The PDK used here is IHP SG13G2 with a modified .lib file: the timing, capacitance and power values were changed, while the .lef, .gds and wire RC files are unchanged. All results below are for the modified .lib, and differ from what the original PDK gives.

$ cat src/rtl/fetch_pkg.sv
// Shared types, default widths and the assembler-generated branch-target table
// for the program-counter / fetch sequencer.
package fetch_pkg;

  localparam int PC_W_DEF  = 10;
  localparam int LUT_W_DEF = 4;
  localparam int CNT_W_DEF = 16;

  typedef enum logic [1:0] {
    IDLE   = 2'd0,
    RUN    = 2'd1,
    HALTED = 2'd2
  } fetch_state_t;

  // Absolute bne targets; regenerated together with the ROM image.
  localparam logic [PC_W_DEF-1:0] BR_TARGETS [2**LUT_W_DEF] = '{
    10'd100, 10'd200, 10'd5,   10'd40,
    10'd300, 10'd17,  10'd512, 10'd1023,
    10'd64,  10'd2,   10'd900, 10'd33,
    10'd128, 10'd700, 10'd250, 10'd1
  };

endpackage

$ cat src/rtl/prog_fetch_branch_lut.sv
// Combinational branch-target lookup: lut_idx -> absolute pc, resized to PC_W
// (zero-extended when PC_W is wider than the table, truncated when narrower).
module branch_lut
  import fetch_pkg::*;
#(
  parameter int PC_W  = PC_W_DEF,
  parameter int LUT_W = LUT_W_DEF
) (
  input  logic [LUT_W-1:0] lut_idx_i,
  output logic [PC_W-1:0]  target_o
);

  assign target_o = PC_W'(BR_TARGETS[lut_idx_i]);

endmodule

$ cat src/rtl/prog_fetch.sv
// Program counter and fetch sequencer: IDLE -> RUN -> HALTED, one instruction per
// cycle with 0-wait ROM, bne redirect through the target LUT, saturating RUN-cycle count.
module prog_fetch
  import fetch_pkg::*;
#(
  parameter int PC_W  = PC_W_DEF,
  parameter int LUT_W = LUT_W_DEF,
  parameter int CNT_W = CNT_W_DEF
) (
  input  logic             clk_i,
  input  logic             reset_i,
  input  logic             start_i,
  input  logic             branch_i,
  input  logic             alu_zero_i,
  input  logic             halt_i,
  input  logic [LUT_W-1:0] lut_idx_i,
  output logic [PC_W-1:0]  pc_o,
  output logic             running_o,
  output logic             done_o,
  output logic [CNT_W-1:0] cycle_cnt_o
);

  fetch_state_t     state_q, state_d;
  logic [PC_W-1:0]  pc_q, pc_d;
  logic [CNT_W-1:0] cnt_q, cnt_d;
  logic [PC_W-1:0]  br_target;

  branch_lut #(
    .PC_W  (PC_W),
    .LUT_W (LUT_W)
  ) u_lut (
    .lut_idx_i (lut_idx_i),
    .target_o  (br_target)
  );

  always_comb begin
    state_d = state_q;
    pc_d    = pc_q;
    cnt_d   = cnt_q;
    case (state_q)
      IDLE, HALTED: begin
        if (start_i) begin
          state_d = RUN;
          pc_d    = '0;
          cnt_d   = '0;
        end
      end
      RUN: begin
        if (cnt_q != {CNT_W{1'b1}}) begin
          cnt_d = cnt_q + 1'b1;
        end
        // Halt freezes pc on the halt instruction, even if a branch is decoded too.
        if (halt_i) begin
          state_d = HALTED;
        end else if (branch_i && !alu_zero_i) begin
          pc_d = br_target;
        end else begin
          pc_d = pc_q + 1'b1;
        end
      end
      default: begin
        state_d = IDLE;
        pc_d    = '0;
        cnt_d   = '0;
      end
    endcase
  end

  always_ff @(posedge clk_i) begin
    if (reset_i) begin
      state_q <= IDLE;
      pc_q    <= '0;
      cnt_q   <= '0;
    end else begin
      state_q <= state_d;
      pc_q    <= pc_d;
      cnt_q   <= cnt_d;
    end
  end

  assign pc_o        = pc_q;
  assign running_o   = (state_q == RUN);
  assign done_o      = (state_q == HALTED);
  assign cycle_cnt_o = cnt_q;

endmodule
$ cat config.mk
export PLATFORM = ihp-sg13g2
export DESIGN_NAME = prog_fetch
export DESIGN_NICKNAME = d
export VERILOG_FILES = /design/src/rtl/fetch_pkg.sv /design/src/rtl/prog_fetch_branch_lut.sv /design/src/rtl/prog_fetch.sv
export SDC_FILE = /design/constraint.sdc
export NUM_CORES = 1
export LEC_CHECK = 0
export BUFFER_PORTS_ARGS = -buffer_cell sg13g2_buf_2
export CAP_MARGIN = 10
export CORE_UTILIZATION = 60
export CTS_CLUSTER_DIAMETER = 30
export DETAILED_ROUTE_END_ITERATION = 12
export GPL_TIMING_DRIVEN = 0
export HOLD_SLACK_MARGIN = 0.1
export LIB_FILES = /design/modified/sg13g2_stdcell_typ_1p20V_25C.lib
export PLACE_DENSITY = 0.84
export SETUP_SLACK_MARGIN = 0.15
export SLEW_MARGIN = 20
export SYNTH_ARGS = -nofsm -noshare
export SYNTH_HDL_FRONTEND = slang
export SYNTH_SLANG_ARGS = --single-unit
$ cat constraint.sdc
create_clock -name clk_i -period 3.6 [get_ports clk_i]
set_input_delay 0.18 -clock clk_i [delete_from_list [all_inputs] [get_ports clk_i]]
set_output_delay 0.18 -clock clk_i [all_outputs]
set_load 0.02 [all_outputs]
$ cat ihp-sg13g2_excerpts/config.mk
# From ihp-sg13g2/config.mk (excerpt)
# The design's config.mk overrides what is set with ?=.
export DONT_USE_CELLS += \
sg13g2_lgcp_1 \
sg13g2_sighold \
sg13g2_slgcp_1 \
sg13g2_dfrbp_2
export MIN_ROUTING_LAYER    ?= Metal2
export MAX_ROUTING_LAYER    ?= Metal5
$ cat ihp-sg13g2_excerpts/tech.lef
# From ihp-sg13g2/lef/sg13g2_tech.lef (excerpt)
LAYER Metal2
  TYPE ROUTING ;
  DIRECTION VERTICAL ;
  PITCH 0.48 ;
  WIDTH 0.20 ;
END Metal2
LAYER Metal3
  TYPE ROUTING ;
  DIRECTION HORIZONTAL ;
  PITCH 0.42 ;
  WIDTH 0.20 ;
END Metal3
LAYER Metal4
  TYPE ROUTING ;
  DIRECTION VERTICAL ;
  PITCH 0.48 ;
  WIDTH 0.20 ;
END Metal4
LAYER Metal5
  TYPE ROUTING ;
  DIRECTION HORIZONTAL ;
  PITCH 0.42 ;
  WIDTH 0.20 ;
END Metal5
# From ihp-sg13g2/lef/sg13g2_stdcell.lef (excerpt)
SITE CoreSite
  CLASS CORE ;
  SIZE 0.48 BY 3.78 ;
END CoreSite
$ cat ihp-sg13g2_excerpts/setRC.tcl
# From ihp-sg13g2/setRC.tcl (excerpt)
# kohm/um and pF/um, for estimates until the routed wires are extracted.
set_layer_rc -layer Metal2 -resistance 2.53519E-03 -capacitance 1.69121E-04
set_layer_rc -layer Metal3 -resistance 1.54329E-03 -capacitance 1.82832E-04
set_layer_rc -layer Metal4 -resistance 6.31424E-04 -capacitance 1.66454E-04
set_layer_rc -layer Metal5 -resistance 6.84051E-04 -capacitance 8.57431E-05
set_wire_rc -signal -resistance 2.07259E-03 -capacitance 1.73072E-04
set_wire_rc -clock -resistance 2.48603E-03 -capacitance 1.44812E-04
$ cat ihp-sg13g2_excerpts/modified/cells.lib
/* modified .lib: these are not the original PDK's values */
/* Excerpt of the modified library that the flow read. Cells: for some kinds of gate, the type with
   the most total area after synthesis (run 1). Some cells of the worst setup path after layout (run
   1) are included. Some of that path's arcs have their delay table, with only the index points near
   the path's slews and loads. Further tables are examples, with their first few index points only.
   Other cells, attributes and tables are omitted. */
/* /design/modified/sg13g2_stdcell_typ_1p20V_25C.lib (modified) */
library (sg13g2_stdcell_typ_1p20V_25C) {
  delay_model : table_lookup;
  capacitive_load_unit (1,pf);
  leakage_power_unit : "1pW";
  time_unit : "1ns";
  voltage_unit : "1V";
  input_threshold_pct_fall : 50;
  input_threshold_pct_rise : 50;
  nom_voltage : 1.2;
  output_threshold_pct_fall : 50;
  output_threshold_pct_rise : 50;
  slew_lower_threshold_pct_fall : 20;
  slew_lower_threshold_pct_rise : 20;
  slew_upper_threshold_pct_fall : 80;
  slew_upper_threshold_pct_rise : 80;
  power_lut_template (POWER_7x7ds1) {
    variable_1 : input_transition_time;
    variable_2 : total_output_net_capacitance;
  }
  lu_table_template (TIMING_DELAY_7x7ds1) {
    variable_1 : input_net_transition;
    variable_2 : total_output_net_capacitance;
  }
  power_lut_template (passive_POWER_7x1ds1) {
    variable_1 : input_transition_time;
  }
  cell (sg13g2_a21oi_1) {
    area : 9.072;
    cell_leakage_power : 120.201;
    pin (Y) {
      direction : "output";
      function : "!((A1*A2)+B1)";
      max_capacitance : 0.3;
      timing () {
        related_pin : "A2";
        timing_sense : negative_unate;
        timing_type : combinational;
        cell_fall (TIMING_DELAY_7x7ds1) {
          index_1 ("0.0186, 0.0966, 0.174, 0.3294");
          index_2 ("0.001, 0.0234");
          values ( \
            "0.0581561, 0.183863", \
            "0.0964585, 0.233525", \
            "0.121636, 0.276538", \
            "0.156655, 0.347472" \
          );
        }
      }
      internal_power () {
        related_pin : "B1";
        rise_power (POWER_7x7ds1) {
          index_1 ("0.0186, 0.0966, 0.174");
          index_2 ("0.001, 0.0234, 0.039");
          values ( \
            "0.0034615, 0.00415215, 0.00408844", \
            "0.00336975, 0.00376802, 0.00384215", \
            "0.00360745, 0.00364986, 0.0037417" \
          );
        }
      }
    }
    pin (A1) {
      direction : "input";
      capacitance : 0.00204947;
    }
    pin (A2) {
      direction : "input";
      capacitance : 0.00207365;
    }
    pin (B1) {
      direction : "input";
      capacitance : 0.00195724;
    }
  }
  cell (sg13g2_and4_1) {
    area : 14.5152;
    cell_leakage_power : 132.161;
    pin (X) {
      direction : "output";
      function : "(A*B*C*D)";
      max_capacitance : 0.3;
      timing () {
        related_pin : "A";
        timing_sense : positive_unate;
        timing_type : combinational;
        cell_rise (TIMING_DELAY_7x7ds1) {
          index_1 ("0.0186, 0.0966, 0.174");
          index_2 ("0.001, 0.0234, 0.039");
          values ( \
            "0.166123, 0.287109, 0.353638", \
            "0.210036, 0.332023, 0.398434", \
            "0.2459, 0.369227, 0.43608" \
          );
        }
      }
    }
    pin (A) {
      direction : "input";
      capacitance : 0.00189582;
    }
    pin (B) {
      direction : "input";
      capacitance : 0.00199663;
    }
    pin (C) {
      direction : "input";
      capacitance : 0.00199295;
    }
    pin (D) {
      direction : "input";
      capacitance : 0.00199932;
    }
  }
  cell (sg13g2_buf_1) {
    area : 7.2576;
    cell_leakage_power : 136.793;
    pin (X) {
      direction : "output";
      function : "A";
      max_capacitance : 0.3;
      timing () {
        related_pin : "A";
        timing_sense : positive_unate;
        timing_type : combinational;
        cell_rise (TIMING_DELAY_7x7ds1) {
          index_1 ("0.0186, 0.0966, 0.174, 0.3294");
          index_2 ("0.001, 0.0234, 0.039");
          values ( \
            "0.0636172, 0.147603, 0.20338", \
            "0.106207, 0.191012, 0.24688", \
            "0.132849, 0.218597, 0.274359", \
            "0.170122, 0.259461, 0.315118" \
          );
        }
        cell_fall (TIMING_DELAY_7x7ds1) {
          index_1 ("0.0186, 0.0966, 0.174");
          index_2 ("0.001, 0.0234, 0.039, 0.0648");
          values ( \
            "0.0674538, 0.1381, 0.182751, 0.256215", \
            "0.109416, 0.181934, 0.226669, 0.300192", \
            "0.134939, 0.209234, 0.254108, 0.327827" \
          );
        }
      }
    }
    pin (A) {
      direction : "input";
      capacitance : 0.00160701;
    }
  }
  cell (sg13g2_dfrbpq_1) {
    area : 48.9888;
    cell_leakage_power : 648.355;
    pin (Q) {
      direction : "output";
      function : "IQ";
      max_capacitance : 0.3;
      timing () {
        related_pin : "CLK";
        timing_sense : non_unate;
        timing_type : rising_edge;
        cell_rise (TIMING_DELAY_7x7ds1) {
          index_1 ("0.0186, 0.0966, 0.174");
          index_2 ("0.001, 0.0234");
          values ( \
            "0.284488, 0.403232", \
            "0.352867, 0.472658", \
            "0.399585, 0.519155" \
          );
        }
      }
    }
    pin (CLK) {
      direction : "input";
      capacitance : 0.00180029;
      internal_power () {
        rise_power (passive_POWER_7x1ds1) {
          index_1 ("0.0186, 0.0966, 0.174");
          values ( \
            "0.0173435, 0.016737, 0.0167784" \
          );
        }
      }
    }
    pin (D) {
      direction : "input";
      capacitance : 0.000922753;
    }
    pin (RESET_B) {
      direction : "input";
      capacitance : 0.00330633;
    }
    ff (IQ,IQN) {
      clear : "RESET_B'";
      clocked_on : "CLK";
      next_state : "D";
    }
  }
  cell (sg13g2_inv_1) {
    area : 5.4432;
    cell_leakage_power : 48.5125;
    pin (Y) {
      direction : "output";
      function : "!(A)";
      max_capacitance : 0.3;
      timing () {
        related_pin : "A";
        timing_sense : negative_unate;
        timing_type : combinational;
        cell_rise (TIMING_DELAY_7x7ds1) {
          index_1 ("0.0186, 0.0966, 0.174, 0.3294");
          index_2 ("0.001, 0.0234");
          values ( \
            "0.024472, 0.101027", \
            "0.0474017, 0.151581", \
            "0.0588566, 0.191626", \
            "0.0731255, 0.253574" \
          );
        }
      }
    }
    pin (A) {
      direction : "input";
      capacitance : 0.00260938;
    }
  }
  cell (sg13g2_mux2_1) {
    area : 18.144;
    cell_leakage_power : 275.9;
    pin (X) {
      direction : "output";
      function : "(!S*A0)+(S*A1)";
      max_capacitance : 0.3;
      timing () {
        related_pin : "A0";
        timing_sense : positive_unate;
        timing_type : combinational;
        cell_rise (TIMING_DELAY_7x7ds1) {
          index_1 ("0.0186, 0.0966");
          index_2 ("0.001, 0.0234");
          values ( \
            "0.0824283, 0.156109", \
            "0.119481, 0.193509" \
          );
        }
      }
    }
    pin (A0) {
      direction : "input";
      capacitance : 0.00269713;
    }
    pin (A1) {
      direction : "input";
      capacitance : 0.00279807;
    }
    pin (S) {
      direction : "input";
      capacitance : 0.0048988;
    }
  }
  cell (sg13g2_nand2_1) {
    area : 7.2576;
    pin (Y) {
      direction : "output";
      function : "!(A*B)";
      max_capacitance : 0.3;
      timing () {
        related_pin : "B";
        timing_sense : negative_unate;
        timing_type : combinational;
        cell_fall (TIMING_DELAY_7x7ds1) {
          index_1 ("0.0966, 0.174, 0.3294");
          index_2 ("0.001, 0.0234");
          values ( \
            "0.0984958, 0.272349", \
            "0.122052, 0.323992", \
            "0.15235, 0.408517" \
          );
        }
      }
    }
    pin (A) {
      direction : "input";
      capacitance : 0.00210673;
    }
    pin (B) {
      direction : "input";
      capacitance : 0.00217403;
    }
  }
  cell (sg13g2_nand3_1) {
    area : 9.072;
    cell_leakage_power : 53.1827;
    pin (Y) {
      direction : "output";
      function : "!(A*B*C)";
      max_capacitance : 0.3;
    }
    pin (A) {
      direction : "input";
      capacitance : 0.00210223;
    }
    pin (B) {
      direction : "input";
      capacitance : 0.00219693;
    }
    pin (C) {
      direction : "input";
      capacitance : 0.00217479;
    }
  }
  cell (sg13g2_nor2_1) {
    area : 7.2576;
    cell_leakage_power : 90.3866;
    pin (Y) {
      direction : "output";
      function : "!(A+B)";
      max_capacitance : 0.3;
    }
    pin (A) {
      direction : "input";
      capacitance : 0.00209807;
    }
    pin (B) {
      direction : "input";
      capacitance : 0.00201415;
    }
  }
  cell (sg13g2_nor2_2) {
    area : 10.8864;
    pin (Y) {
      direction : "output";
      function : "!(A+B)";
      max_capacitance : 0.3;
      timing () {
        related_pin : "B";
        timing_sense : negative_unate;
        timing_type : combinational;
        cell_rise (TIMING_DELAY_7x7ds1) {
          index_1 ("0.0186, 0.0966, 0.174");
          index_2 ("0.001, 0.0234");
          values ( \
            "0.0453489, 0.145003", \
            "0.075314, 0.194533", \
            "0.0907332, 0.235955" \
          );
        }
      }
    }
    pin (A) {
      direction : "input";
      capacitance : 0.00400429;
    }
    pin (B) {
      direction : "input";
      capacitance : 0.00386698;
    }
  }
  cell (sg13g2_o21ai_1) {
    area : 9.072;
    cell_leakage_power : 82.316;
    pin (Y) {
      direction : "output";
      function : "!((A1+A2)*B1)";
      max_capacitance : 0.3;
      timing () {
        related_pin : "A1";
        timing_sense : negative_unate;
        timing_type : combinational;
        cell_rise (TIMING_DELAY_7x7ds1) {
          index_1 ("0.0186, 0.0966");
          index_2 ("0.001, 0.0234");
          values ( \
            "0.0848887, 0.284006", \
            "0.121092, 0.325161" \
          );
        }
      }
      internal_power () {
        related_pin : "B1";
        rise_power (POWER_7x7ds1) {
          index_1 ("0.0186, 0.0966");
          index_2 ("0.001, 0.0234, 0.039");
          values ( \
            "0.00262373, 0.00341938, 0.00340757", \
            "0.00238613, 0.00305371, 0.00311408" \
          );
        }
      }
    }
    pin (A1) {
      direction : "input";
      capacitance : 0.00229265;
    }
    pin (A2) {
      direction : "input";
      capacitance : 0.00227161;
    }
    pin (B1) {
      direction : "input";
      capacitance : 0.00218255;
    }
  }
  cell (sg13g2_or4_1) {
    area : 14.5152;
    cell_leakage_power : 156.377;
    pin (X) {
      direction : "output";
      function : "(A+B+C+D)";
      max_capacitance : 0.3;
      timing () {
        related_pin : "A";
        timing_sense : positive_unate;
        timing_type : combinational;
        cell_rise (TIMING_DELAY_7x7ds1) {
          index_1 ("0.0186, 0.0966, 0.174");
          index_2 ("0.001, 0.0234");
          values ( \
            "0.0965965, 0.196183", \
            "0.158201, 0.257569", \
            "0.200771, 0.301904" \
          );
        }
      }
    }
    pin (A) {
      direction : "input";
      capacitance : 0.00235494;
    }
    pin (B) {
      direction : "input";
      capacitance : 0.00227241;
    }
    pin (C) {
      direction : "input";
      capacitance : 0.00224259;
    }
    pin (D) {
      direction : "input";
      capacitance : 0.00216788;
    }
  }
  cell (sg13g2_tiehi) {
    area : 7.2576;
    cell_leakage_power : 68.518;
    pin (L_HI) {
      direction : "output";
      function : "1";
    }
  }
  cell (sg13g2_xnor2_1) {
    area : 14.5152;
    cell_leakage_power : 126.599;
    pin (Y) {
      direction : "output";
      function : "!(A^B)";
      max_capacitance : 0.3;
      timing () {
        related_pin : "A";
        timing_sense : non_unate;
        timing_type : combinational;
        cell_rise (TIMING_DELAY_7x7ds1) {
          index_1 ("0.0186, 0.0966, 0.174");
          index_2 ("0.001, 0.0234");
          values ( \
            "0.0913854, 0.313177", \
            "0.137656, 0.367219", \
            "0.166399, 0.413897" \
          );
        }
      }
    }
    pin (A) {
      direction : "input";
      capacitance : 0.00489096;
    }
    pin (B) {
      direction : "input";
      capacitance : 0.00442683;
    }
  }
}
(results with the modified .lib)
The excerpt's cells in the synthesized netlist (run 1)
instances and area
  library cell                   count  area of all instances (sq um)
  dfrbpq_1                       28     1,371.7
  o21ai_1                        30     272.2
  a21oi_1                        27     244.9
  nor2_1                         23     166.9
  nand3_1                        14     127.0
  nand2_1                        14     101.6
  buf_1                          13     94.3
  mux2_1                         4      72.6
  and4_1                         4      58.1
  inv_1                          8      43.5
  xnor2_1                        3      43.5
  or4_1                          2      29.0
  nor2_2                         1      10.9
  tiehi                          1      7.3
  types not in the excerpt (16)  76     810.9
  all cells                      248    3,454.5

Worst setup path after layout (run 1), arc by arc
Loads are pin plus wire capacitance. Wire resistance can move a delay away from a plain table lookup.

launch
  path kind = register -> register
  clock arrival at the launching flip-flop = 0.2407 ns

arc by arc
  library cell  pins      edge in and out  wire delay to the input (ns)  input transition (ns)  fanout  output load (pF)  arc delay (ns)  arrival at the output (ns)
  dfrbpq_1      CLK to Q  rise to rise     0.0000                        0.0570                 7       0.0213            0.4259          0.6666
  nand2b_1      B to Y    rise to fall     0.0002                        0.1702                 3       0.0087            0.1926          0.8594
  buf_1         A to X    fall to fall     0.0000                        0.1310                 3       0.0157            0.1689          1.0283
  buf_1         A to X    fall to fall     0.0001                        0.0756                 8       0.0317            0.1937          1.2222
  inv_1         A to Y    fall to rise     0.0003                        0.1330                 2       0.0053            0.0754          1.2978
  buf_1         A to X    rise to rise     0.0000                        0.0584                 8       0.0300            0.1929          1.4908
  a21oi_1       A2 to Y   rise to fall     0.0005                        0.1637                 2       0.0084            0.1683          1.6596
  nor2_2        B to Y    fall to rise     0.0001                        0.1246                 3       0.0186            0.1815          1.8412
  buf_1         A to X    rise to rise     0.0001                        0.1564                 8       0.0373            0.2618          2.1030
  nand2_1       B to Y    rise to fall     0.0005                        0.2020                 1       0.0024            0.1409          2.2444
  nand3_1       A to Y    fall to rise     0.0000                        0.0819                 1       0.0014            0.0765          2.3209

end of the path
  data arrival time = 2.3209 ns
  required time = 3.6024 ns
  setup slack = 1.2815 ns

(results with the modified .lib)
==> flow_summary.json, run 1 <==
{
  "powerDensity_nw_per_um2": 212,
  "drcViolationCount": 0,
  "synth_seq_area_share": 0.397,
  "cts_buffers": 5,
  "wl_per_cell_um": 21.2,
  "routed_wl_um": 6930,
  "vias_per_cell": 5.96,
  "max_freq_mhz": 431,
  "path_class": "reg2reg",
  "gp_congestion": 0.508,
  "wl_metal4_um": 212,
  "cts_root_buf": "buf_4",
  "critPathTopFamily": "buffers and inverters",
  "post-cts-setup-buffer-count": 0,
  "portBuffers": 36,
  "grt_pass1_wl_um": 11600,
  "drv_cap": 0,
  "cp_common_cell": "buf_1",
  "core_area_um2": 5410,
  "grt.total_usage": 0.0816,
  "yosysWarnings": 1,
  "syn_avg_cell_area_um2": 13.9,
  "crit_chain": "nand2b_1 > buf_1 > buf_1 > inv_1 > buf_1 > a21oi_1 > nor2_2 > buf_1 > nand2_1 > nand3_1",
  "die_x_um": 111,
  "yosysTopAreaCellShare": 0.397,
  "status": "complete, no violations",
  "fillers": 269,
  "clock-sinks": 28,
  "drv_fanout": 0,
  "finalSetupViolations": 0,
  "wl_metal3_um": 3300,
  "vdd_ir_drop_max_mv": 1.91,
  "cp-start-kind": "register",
  "crit_slowest_cell": "dfrbpq_1",
  "firstDrtPassIters": 4,
  "hpwl_um": 5520,
  "drt_iter0_drc": 78,
  "min_path_type": "in2reg",
  "vias": 1948,
  "nNetsFinal": 339,
  "drtAntennaViolNets": 0,
  "crit_fanout": 8,
  "overflow": 0,
  "fin_crit_ns": 2.32,
  "tap-cell-count": 0,
  "totalPowerFinal_mw": 0.876,
  "io_pins": 38,
  "diodes": 0,
  "arrival_ns": 2.32,
  "cp_data_required_time_ns": 3.60,
  "critPathBufInv": 5,
  "postCtsHoldBufs": 0,
  "synth_area_leaders": "dfrbpq_1 (40%), o21ai_1 (7.9%), a21oi_1 (7.1%), nor2_1 (4.8%), nand3_1 (3.7%)",
  "antenna_found_initial": 0,
  "rsz0062_at_grt": "no",
  "h-tree-depth": 2,
  "cellLeakagePower_nw": 110,
  "cts_tree": "built",
  "slew_viol_final": 0,
  "synth.distinct_cells": 30,
  "max_stage_delay_ns": 0.43,
  "path_clk_slew_ns": 0.06,
  "worst_slew_pin_slew_ns": 0.378,
  "fin_setup_tns_ns": 0,
  "hold_viol": 0,
  "layout-drive-gt1-share": 0.147,
  "critPathCaptureType": "register",
  "num_rows": 19,
  "fin_area_um2": 4130,
  "max-clock-path-buffers": 2,
  "post-route-period-util": 0.644,
  "area_growth_pct": 19.5,
  "start_util": 0.638,
  "skew_ns": 0.00802,
  "yosys.area.top_type": "dfrbpq_1",
  "ys_ff_latch": 28,
  "clkLatencyLatePin_ns": 0.24,
  "cts-resized-gates": 0,
  "synth_cells": 248,
  "slew_headroom": 0.849,
  "syn-cell-area_um2": 3450,
  "die_area_um2": 12300,
  "wl_metal2_um": 3400,
  "placed_area_um2": 4060,
  "grt_pass1_vias": 1928,
  "grt_start_max_net_pins": 9,
  "fp.dieH_um": 111
}
cell usage after synthesis:
cell type and count:
nand3_1 14, dfrbpq_1 28, inv_1 8, xnor2_1 3
buf_1 13, buf_2 1, nor2b_1 14, a22oi_1 4
a221oi_1 3, nor3_1 12, buf_8 1, nor2_2 1
nor2_1 23, and4_1 4, nand4_1 10, nand2_1 14
and4_2 1, and2_1 4, o21ai_1 30, or4_1 2
a21o_1 2, or3_1 2, a21oi_1 27, or2_1 3
nand2b_1 9, nor4_1 2, mux2_1 4, nand3b_1 5
tiehi 1, nor3_2 3
power breakdown:
part | switching, mW | internal, mW
Combinational | 0.0340 | 0.0348
Sequential | 0.00207 | 0.664
Clock | 0.0478 | 0.0937
sequential cells by signal, summed over array words and instances, names as in the netlist:
| register | flops |
|---|---|
| cycle_cnt_o | 16 |
| pc_o | 10 |
| state_q | 2 |
worst reg2reg max path, stage delays in order (launching register included):
cell and delay, ns:
dfrbpq_1 0.43, nand2b_1 0.19, buf_1 0.17, buf_1 0.19
inv_1 0.08, buf_1 0.19, a21oi_1 0.17, nor2_2 0.18
buf_1 0.26, nand2_1 0.14, nand3_1 0.08
layout by cell type, fill, tap and decap left out, drive strengths merged:
cell,instances
buf,67
o21ai,30
dfrbpq,28
tiehi,28
a21oi,27
nor2,24
nor3,15
nor2b,14
nand2,14
nand3,14
nand4,10
nand2b,9
inv,8
nand3b,5
and4,5
and2,4
mux2,4
a22oi,4
or2,3
xnor2,3
a221oi,3
nor4,2
or3,2
a21o,2
or4,2
layout make-up:
type	instances	area [µm²]	share of cell area
multi-input cells	196	1910	0.461
tie cells	28	203	0.0492
repair buffers	47	406	0.0984
clock buffers	5	72.6	0.0176
inverters	8	43.5	0.0105
flip-flops and latches	28	1370	0.332
plain buffers	15	127	0.0308
path summary, 6_finish.rpt:
kind,depth (start not counted),from,end,slack (ns)
max,10,state_q[0],pc_o[8],1.28
min,3,start_i,state_q[0],0.24
max reg2reg,10,state_q[0],pc_o[8],1.28
min reg2reg,2,cycle_cnt_o[13],cycle_cnt_o[13],0.54
metal layers:
metal,global-route usage,share of wire,vias up
Metal5,0,0.0019,-
Metal4,0,0.031,2
Metal3,0.135,0.48,49
Metal2,0.200,0.49,857
Metal1,-,-,1040
logic make-up (layout without fill, tap and decap cells):
kind of cell / Yosys count / count (layout) / synth area share
AO/OA/AOI/OAI: 66 / 66 / 0.182
buffers and inverters: 23 / 75 / 0.0494
flip-flops: 28 / 28 / 0.397
multiplexers: 4 / 4 / 0.0210
AND/OR/NAND/NOR: 123 / 123 / 0.336
XOR/XNOR: 3 / 3 / 0.0126
other: 1 / 28 / 0.00210
through the flow:
step	setup slack, ns	util	hold slack, ns	cells
floorplan	1.68	-	0.348	275
global placement	1.50	0.735	0.479	311
detailed placement	1.31	0.750	0.498	322
CTS	1.27	0.763	0.230	327
global route	0.937	0.763	0.252	327
finish	1.28	0.763	0.244	327
(Power assumes the default switching activity.)
==> inputs of run 2 (changes only) <==
Settings changed: ABC_AREA from default to 1, CORE_UTILIZATION 60 to 51, PLACE_DENSITY 0.84 to 0.76.
Clock period 3.6 ns to 2 ns, I/O delays scaled along.
(results with the modified .lib)
==> run 2 against run 1 <==
  * The flow now finishes with violations (negative setup slack)
  * Total power is 84% higher
  * Final area grew 19%
  * Global-route usage increased by 1.2 points
  * Maximum frequency down 18%
  * Clock skew grew 0.0012 ns
  * Sequential power rose by 80%
  * Combinational power increased by 61%
  * Clock power increased by 110%
  * Hold slack lost 0.089 ns
  * Highest routed layer unchanged
==> flow_summary.json, run 2 <==
{
  "status": "finished, violations left",
  "violations": "negative setup slack",
  "post-route-period-util": 1.42,
  "fin_area_um2": 4910,
  "grt_pass1_vias": 2196,
  "drtAntennaViolNets": 0,
  "hold_viol": 0,
  "skew_ns": 0.00924,
  "fin_crit_ns": 2.83,
  "largest_register_ffs": 16,
  "worst_slew_pin_slew_ns": 0.229,
  "grt.total_usage": 0.0932,
  "drv_fanout": 0,
  "routed_wl_um": 9170,
  "cellLeakagePower_nw": 120,
  "max-clock-path-buffers": 2,
  "path_class": "reg2reg",
  "die_area_um2": 13100,
  "vias_per_cell": 5.53,
  "clkLatencyLatePin_ns": 0.25,
  "path_clk_slew_ns": 0.06,
  "fp.dieH_um": 115,
  "num_rows": 20,
  "yosysWarnings": 1,
  "layout_common_cells": "buf_1 (104), buf_2 (47), o21ai_1 (33)",
  "tap-cell-count": 0,
  "grt_pass1_wl_um": 13600,
  "wl_per_cell_um": 21.4,
  "powerDensity_nw_per_um2": 328,
  "firstDrtPassIters": 4,
  "crit_fanout": 3,
  "antenna_found_initial": 0,
  "drv_cap": 0,
  "finalWorstSetupSlack_ns": -0.832,
  "max_freq_mhz": 353,
  "start_util": 0.539,
  "grt_start_max_net_pins": 9,
  "slew_headroom": 0.909,
  "arrival_ns": 2.82,
  "final_common_cell": "buf_1",
  "cts_tree": "built",
  "synth_ff_type": "dfrbpq_1",
  "placed_area_um2": 3830,
  "portBuffers": 35,
  "syn-cell-area_um2": 3230,
  "clock-sinks": 28,
  "synth_cells": 248,
  "postCtsHoldBufs": 0,
  "gp_congestion": 0.479,
  "nNetsFinal": 438,
  "vdd_ir_drop_max_mv": 5.02,
  "synth.distinct_cells": 22,
  "synth_top_cells_by_count": "a21oi_1 (41), inv_1 (41), o21ai_1 (33), dfrbpq_1 (28)",
  "cp_data_required_time_ns": 1.98,
  "vias": 2371,
  "area_growth_pct": 52.2,
  "finalSetupViolations": 21,
  "yosysTopAreaCellShare": 0.425,
  "rsz0062_at_grt": "yes",
  "layout-drive-gt1-share": 0.256,
  "core_area_um2": 5990,
  "overflow": 0,
  "min_path_type": "in2reg",
  "hpwl_um": 5080,
  "yosys.area.top_type": "dfrbpq_1",
  "synth_area_leaders": "dfrbpq_1 (43%), a21oi_1 (12%), o21ai_1 (9.3%), inv_1 (6.9%), nand2_1 (5.6%)",
  "io_pins": 38,
  "slew_viol_final": 0,
  "syn_avg_cell_area_um2": 13.0,
  "critPathCaptureType": "register",
  "die_x_um": 115,
  "synth_seq_area_share": 0.425,
  "ys_ff_latch": 28,
  "h-tree-depth": 2,
  "cts_buffers": 5,
  "hold_slack_ns": 0.155,
  "diodes": 0,
  "drt_iter0_drc": 244,
  "cts_root_buf": "buf_4",
  "drcViolationCount": 0,
  "cp-start-kind": "register"
}
run 2: where the power goes:
group          switching, mW  internal, mW
Combinational         0.0615        0.0495
Clock                  0.102         0.200
Sequential           0.00271          1.20
run 2: worst paths after layout:
check,end,cells after the start,from,slack [ns]
min,state_q[1],3,halt_i,0.16
max,cycle_cnt_o[1],24,cycle_cnt_o[1],-0.83
min reg2reg,pc_o[7],1,pc_o[7],0.55
max reg2reg,cycle_cnt_o[1],24,cycle_cnt_o[1],-0.83
run 2: worst max-delay path, cell delays in order (launching register included):
cell and delay, ns:
dfrbpq_2 0.36, nand2_2 0.08, buf_1 0.09, buf_2 0.10, buf_8 0.09, buf_1 0.09, buf_1 0.09, buf_1 0.09
buf_1 0.09, buf_1 0.08, buf_1 0.07, buf_1 0.09, buf_1 0.08, buf_1 0.08, buf_1 0.09, buf_1 0.08
buf_1 0.08, buf_1 0.08, buf_1 0.09, buf_1 0.09, buf_2 0.10, buf_8 0.09, nor2b_2 0.16, o21ai_1 0.11
a21oi_1 0.14
run 2: kinds of logic after synthesis:
kind of cell    after synthesis  synth area share
other cells                   1           0.00225
buf+inv                      48            0.0900
simple gates                 87             0.235
compound gates               80             0.230
flops                        28             0.425
xor+xnor                      4            0.0180
run 2: cell type report:
type	count	area [µm²]
Clock buffer	8	94.3
Timing Repair Buffer	146	1230
Fill cell	226	1080
Buffer	7	67.1
Sequential cell	28	1380
Inverter	41	241
Multi-Input combinational cell	171	1690
Tie cell	28	203
run 2: metal layers:
metal,track usage,routed length [µm]
Metal2,0.269,4940
Metal3,0.117,3310
Metal4,0.00552,910
Metal5,0,16
run 2: what timing repair did:
action	4_1_cts	5_1_grt
endpoints found under the setup margin	21	26
pin swaps	22	24
setup buffers	91	12
resized for setup	25	28
run 2: through the flow:
step / power (mW) / TNS [ns] / setup WS [ns] / std cells / util
floorplan: 1.28 / -4.07 / -0.303 / 275 / -
global placement: 1.31 / -7.99 / -0.560 / 310 / 0.631
detailed placement: 1.31 / -11.14 / -0.886 / 318 / 0.640
CTS: 1.60 / -8.13 / -0.554 / 417 / 0.785
global route: 1.65 / -15.57 / -0.968 / 429 / 0.820
finish: 1.61 / -12.07 / -0.832 / 429 / 0.820
==> inputs of run 3 (changes only) <==
Settings changed: ABC_AREA 1 to default, CORE_MARGIN from default to 20, PLACE_DENSITY 0.76 to 0.75.
(results with the modified .lib)
==> run 3 against run 2 <==
  * The run now ends clean
  * Non-clock buffer count down 67
  * Routed wire length down 16%
  * Hold slack worse by 0.014 ns
  * Final cell count down 17%
  * Utilization down 13 points
  * Clock-buffer cell count unchanged
  * Clock power about the same
  * Sequential power about the same
  * Highest routed layer is now Metal4
==> flow_summary.json, run 3 (synthesized netlist as in run 1, its figures left out) <==
{
  "start_util": 0.530,
  "path_class": "reg2reg",
  "path_clk_slew_ns": 0.06,
  "fp.dieH_um": 122,
  "io_pins": 38,
  "vdd_ir_drop_max_mv": 3.18,
  "hold_viol": 0,
  "drv_fanout": 0,
  "finalSetupViolations": 0,
  "min_path_type": "in2reg",
  "cts_tree": "built",
  "wl_per_cell_um": 21.8,
  "diodes": 0,
  "drcViolationCount": 0,
  "routed_wl_um": 7700,
  "area_growth_pct": 29.6,
  "drtAntennaViolNets": 0,
  "largest_register_ffs": 16,
  "overflow": 0,
  "placed_area_um2": 4060,
  "cp-start-kind": "register",
  "crit_fanout": 6,
  "grt_pass1_wl_um": 12100,
  "core_area_um2": 6520,
  "cp_data_required_time_ns": 2.01,
  "num_rows": 21,
  "critPathCaptureType": "register",
  "fin_area_um2": 4480,
  "slew_viol_final": 0,
  "gp_congestion": 0.508,
  "portBuffers": 36,
  "slew_headroom": 0.887,
  "skew_ns": 0.0114,
  "worst_slew_pin_slew_ns": 0.284,
  "powerDensity_nw_per_um2": 369,
  "final_common_cell": "buf_2",
  "rsz0062_at_grt": "no",
  "drv_cap": 0,
  "drt_iter0_drc": 141,
  "fillers": 333,
  "firstDrtPassIters": 4,
  "die_x_um": 122,
  "cts_root_buf": "buf_4",
  "grt.total_usage": 0.0714,
  "grt_start_max_net_pins": 9,
  "postCtsHoldBufs": 0,
  "nNetsFinal": 363,
  "clock-sinks": 28,
  "fin_crit_ns": 1.74,
  "status": "complete, no violations",
  "arrival_ns": 1.75,
  "die_area_um2": 15000,
  "cellLeakagePower_nw": 173,
  "max_freq_mhz": 574,
  "vias": 2062,
  "hpwl_um": 5580,
  "max-clock-path-buffers": 2,
  "totalPowerFinal_mw": 1.65,
  "tap-cell-count": 0,
  "layout_common_cells": "buf_2 (43), buf_1 (41), o21ai_1 (30)",
  "layout-drive-gt1-share": 0.240,
  "vias_per_cell": 5.82,
  "antenna_found_initial": 0,
  "clkLatencyLatePin_ns": 0.25,
  "grt_pass1_vias": 2041,
  "cts_buffers": 5,
  "post-route-period-util": 0.871,
  "h-tree-depth": 2
}
-- run 3: cell types whose count changed in the layout (fill, tap and decap cells not counted), sizes merged, moves of 3 or more --
cell    delta
a21oi     -14
and4       +5
buf       -67
inv       -33
mux2       +4
nand2     -13
nand2b     +6
nand3      +5
nand3b     +5
nand4      +8
nor2b     +10
o21ai      -3
-- run 3: through the flow --
step	utilization	setup TNS (ns)	hold WS, ns	worst slack [ns]	cells
after floorplan	-	0	0.268	0.157	275
after global placement	0.611	-0.104	0.387	-0.0314	311
after detailed placement	0.623	-2.39	0.390	-0.304	322
after CTS	0.655	0	0.114	0.148	337
after global routing	0.687	0	0.144	0.140	354
final	0.687	0	0.141	0.258	354
-- run 3: area by class of cell --
| class | count | area, µm² | share of cell area |
|---|---|---|---|
| clock buffer | 8 | 94.3 | 0.0211 |
| buffer | 15 | 131 | 0.0292 |
| timing repair buffer | 71 | 644 | 0.144 |
| inverter | 8 | 45.4 | 0.0101 |
| tie | 28 | 203 | 0.0454 |
| multi-input combinational | 196 | 1960 | 0.437 |
| sequential | 28 | 1400 | 0.314 |
-- run 3: power breakdown --
group          internal (mW)  switching, mW  total [mW]
logic                 0.0877         0.0658       0.154
clock network          0.200          0.101       0.301
registers               1.20        0.00318        1.20
total                   1.48          0.170        1.65
-- run 3: critical path, stage by stage, from the launching register on --
cell      delay [ns]
dfrbpq_2        0.39
and4_2          0.28
nand4_1         0.27
o21ai_1         0.18
buf_2           0.17
nor2_1          0.08
nor3_2          0.12
-- run 3: path summary, 6_finish.rpt --
check                                       to  slack [ns]           start  depth (start not counted)
worst max-delay path            cycle_cnt_o[1]        0.26  cycle_cnt_o[9]                          6
worst min-delay path                state_q[0]        0.14         start_i                          3
worst max register to register  cycle_cnt_o[1]        0.26  cycle_cnt_o[9]                          6
worst min register to register         pc_o[9]        0.53         pc_o[9]                          2
-- run 3: per-layer routing --
| layer | vias to the layer above | wire length (µm) | part of all wire | GRT usage |
|---|---|---|---|---|
| Metal1 | 1093 | - | - | - |
| Metal2 | 918 | 4080 | 0.53 | 0.178 |
| Metal3 | 51 | 3420 | 0.44 | 0.114 |
| Metal4 | 0 | 213 | 0.028 | 0.000649 |
| Metal5 | - | 0 | 0 | 0 |
-- run 3: what timing repair did --
| item | 4_1_cts | 5_1_grt |
|---|---|---|
| pin swaps | 4 | 9 |
| cloned | 0 | 0 |
| gates resized for setup | 12 | 28 |
| hold endpoints to repair | 0 | 0 |
| endpoints found under the setup margin | 25 | 25 |
| setup buffers | 7 | 17 |
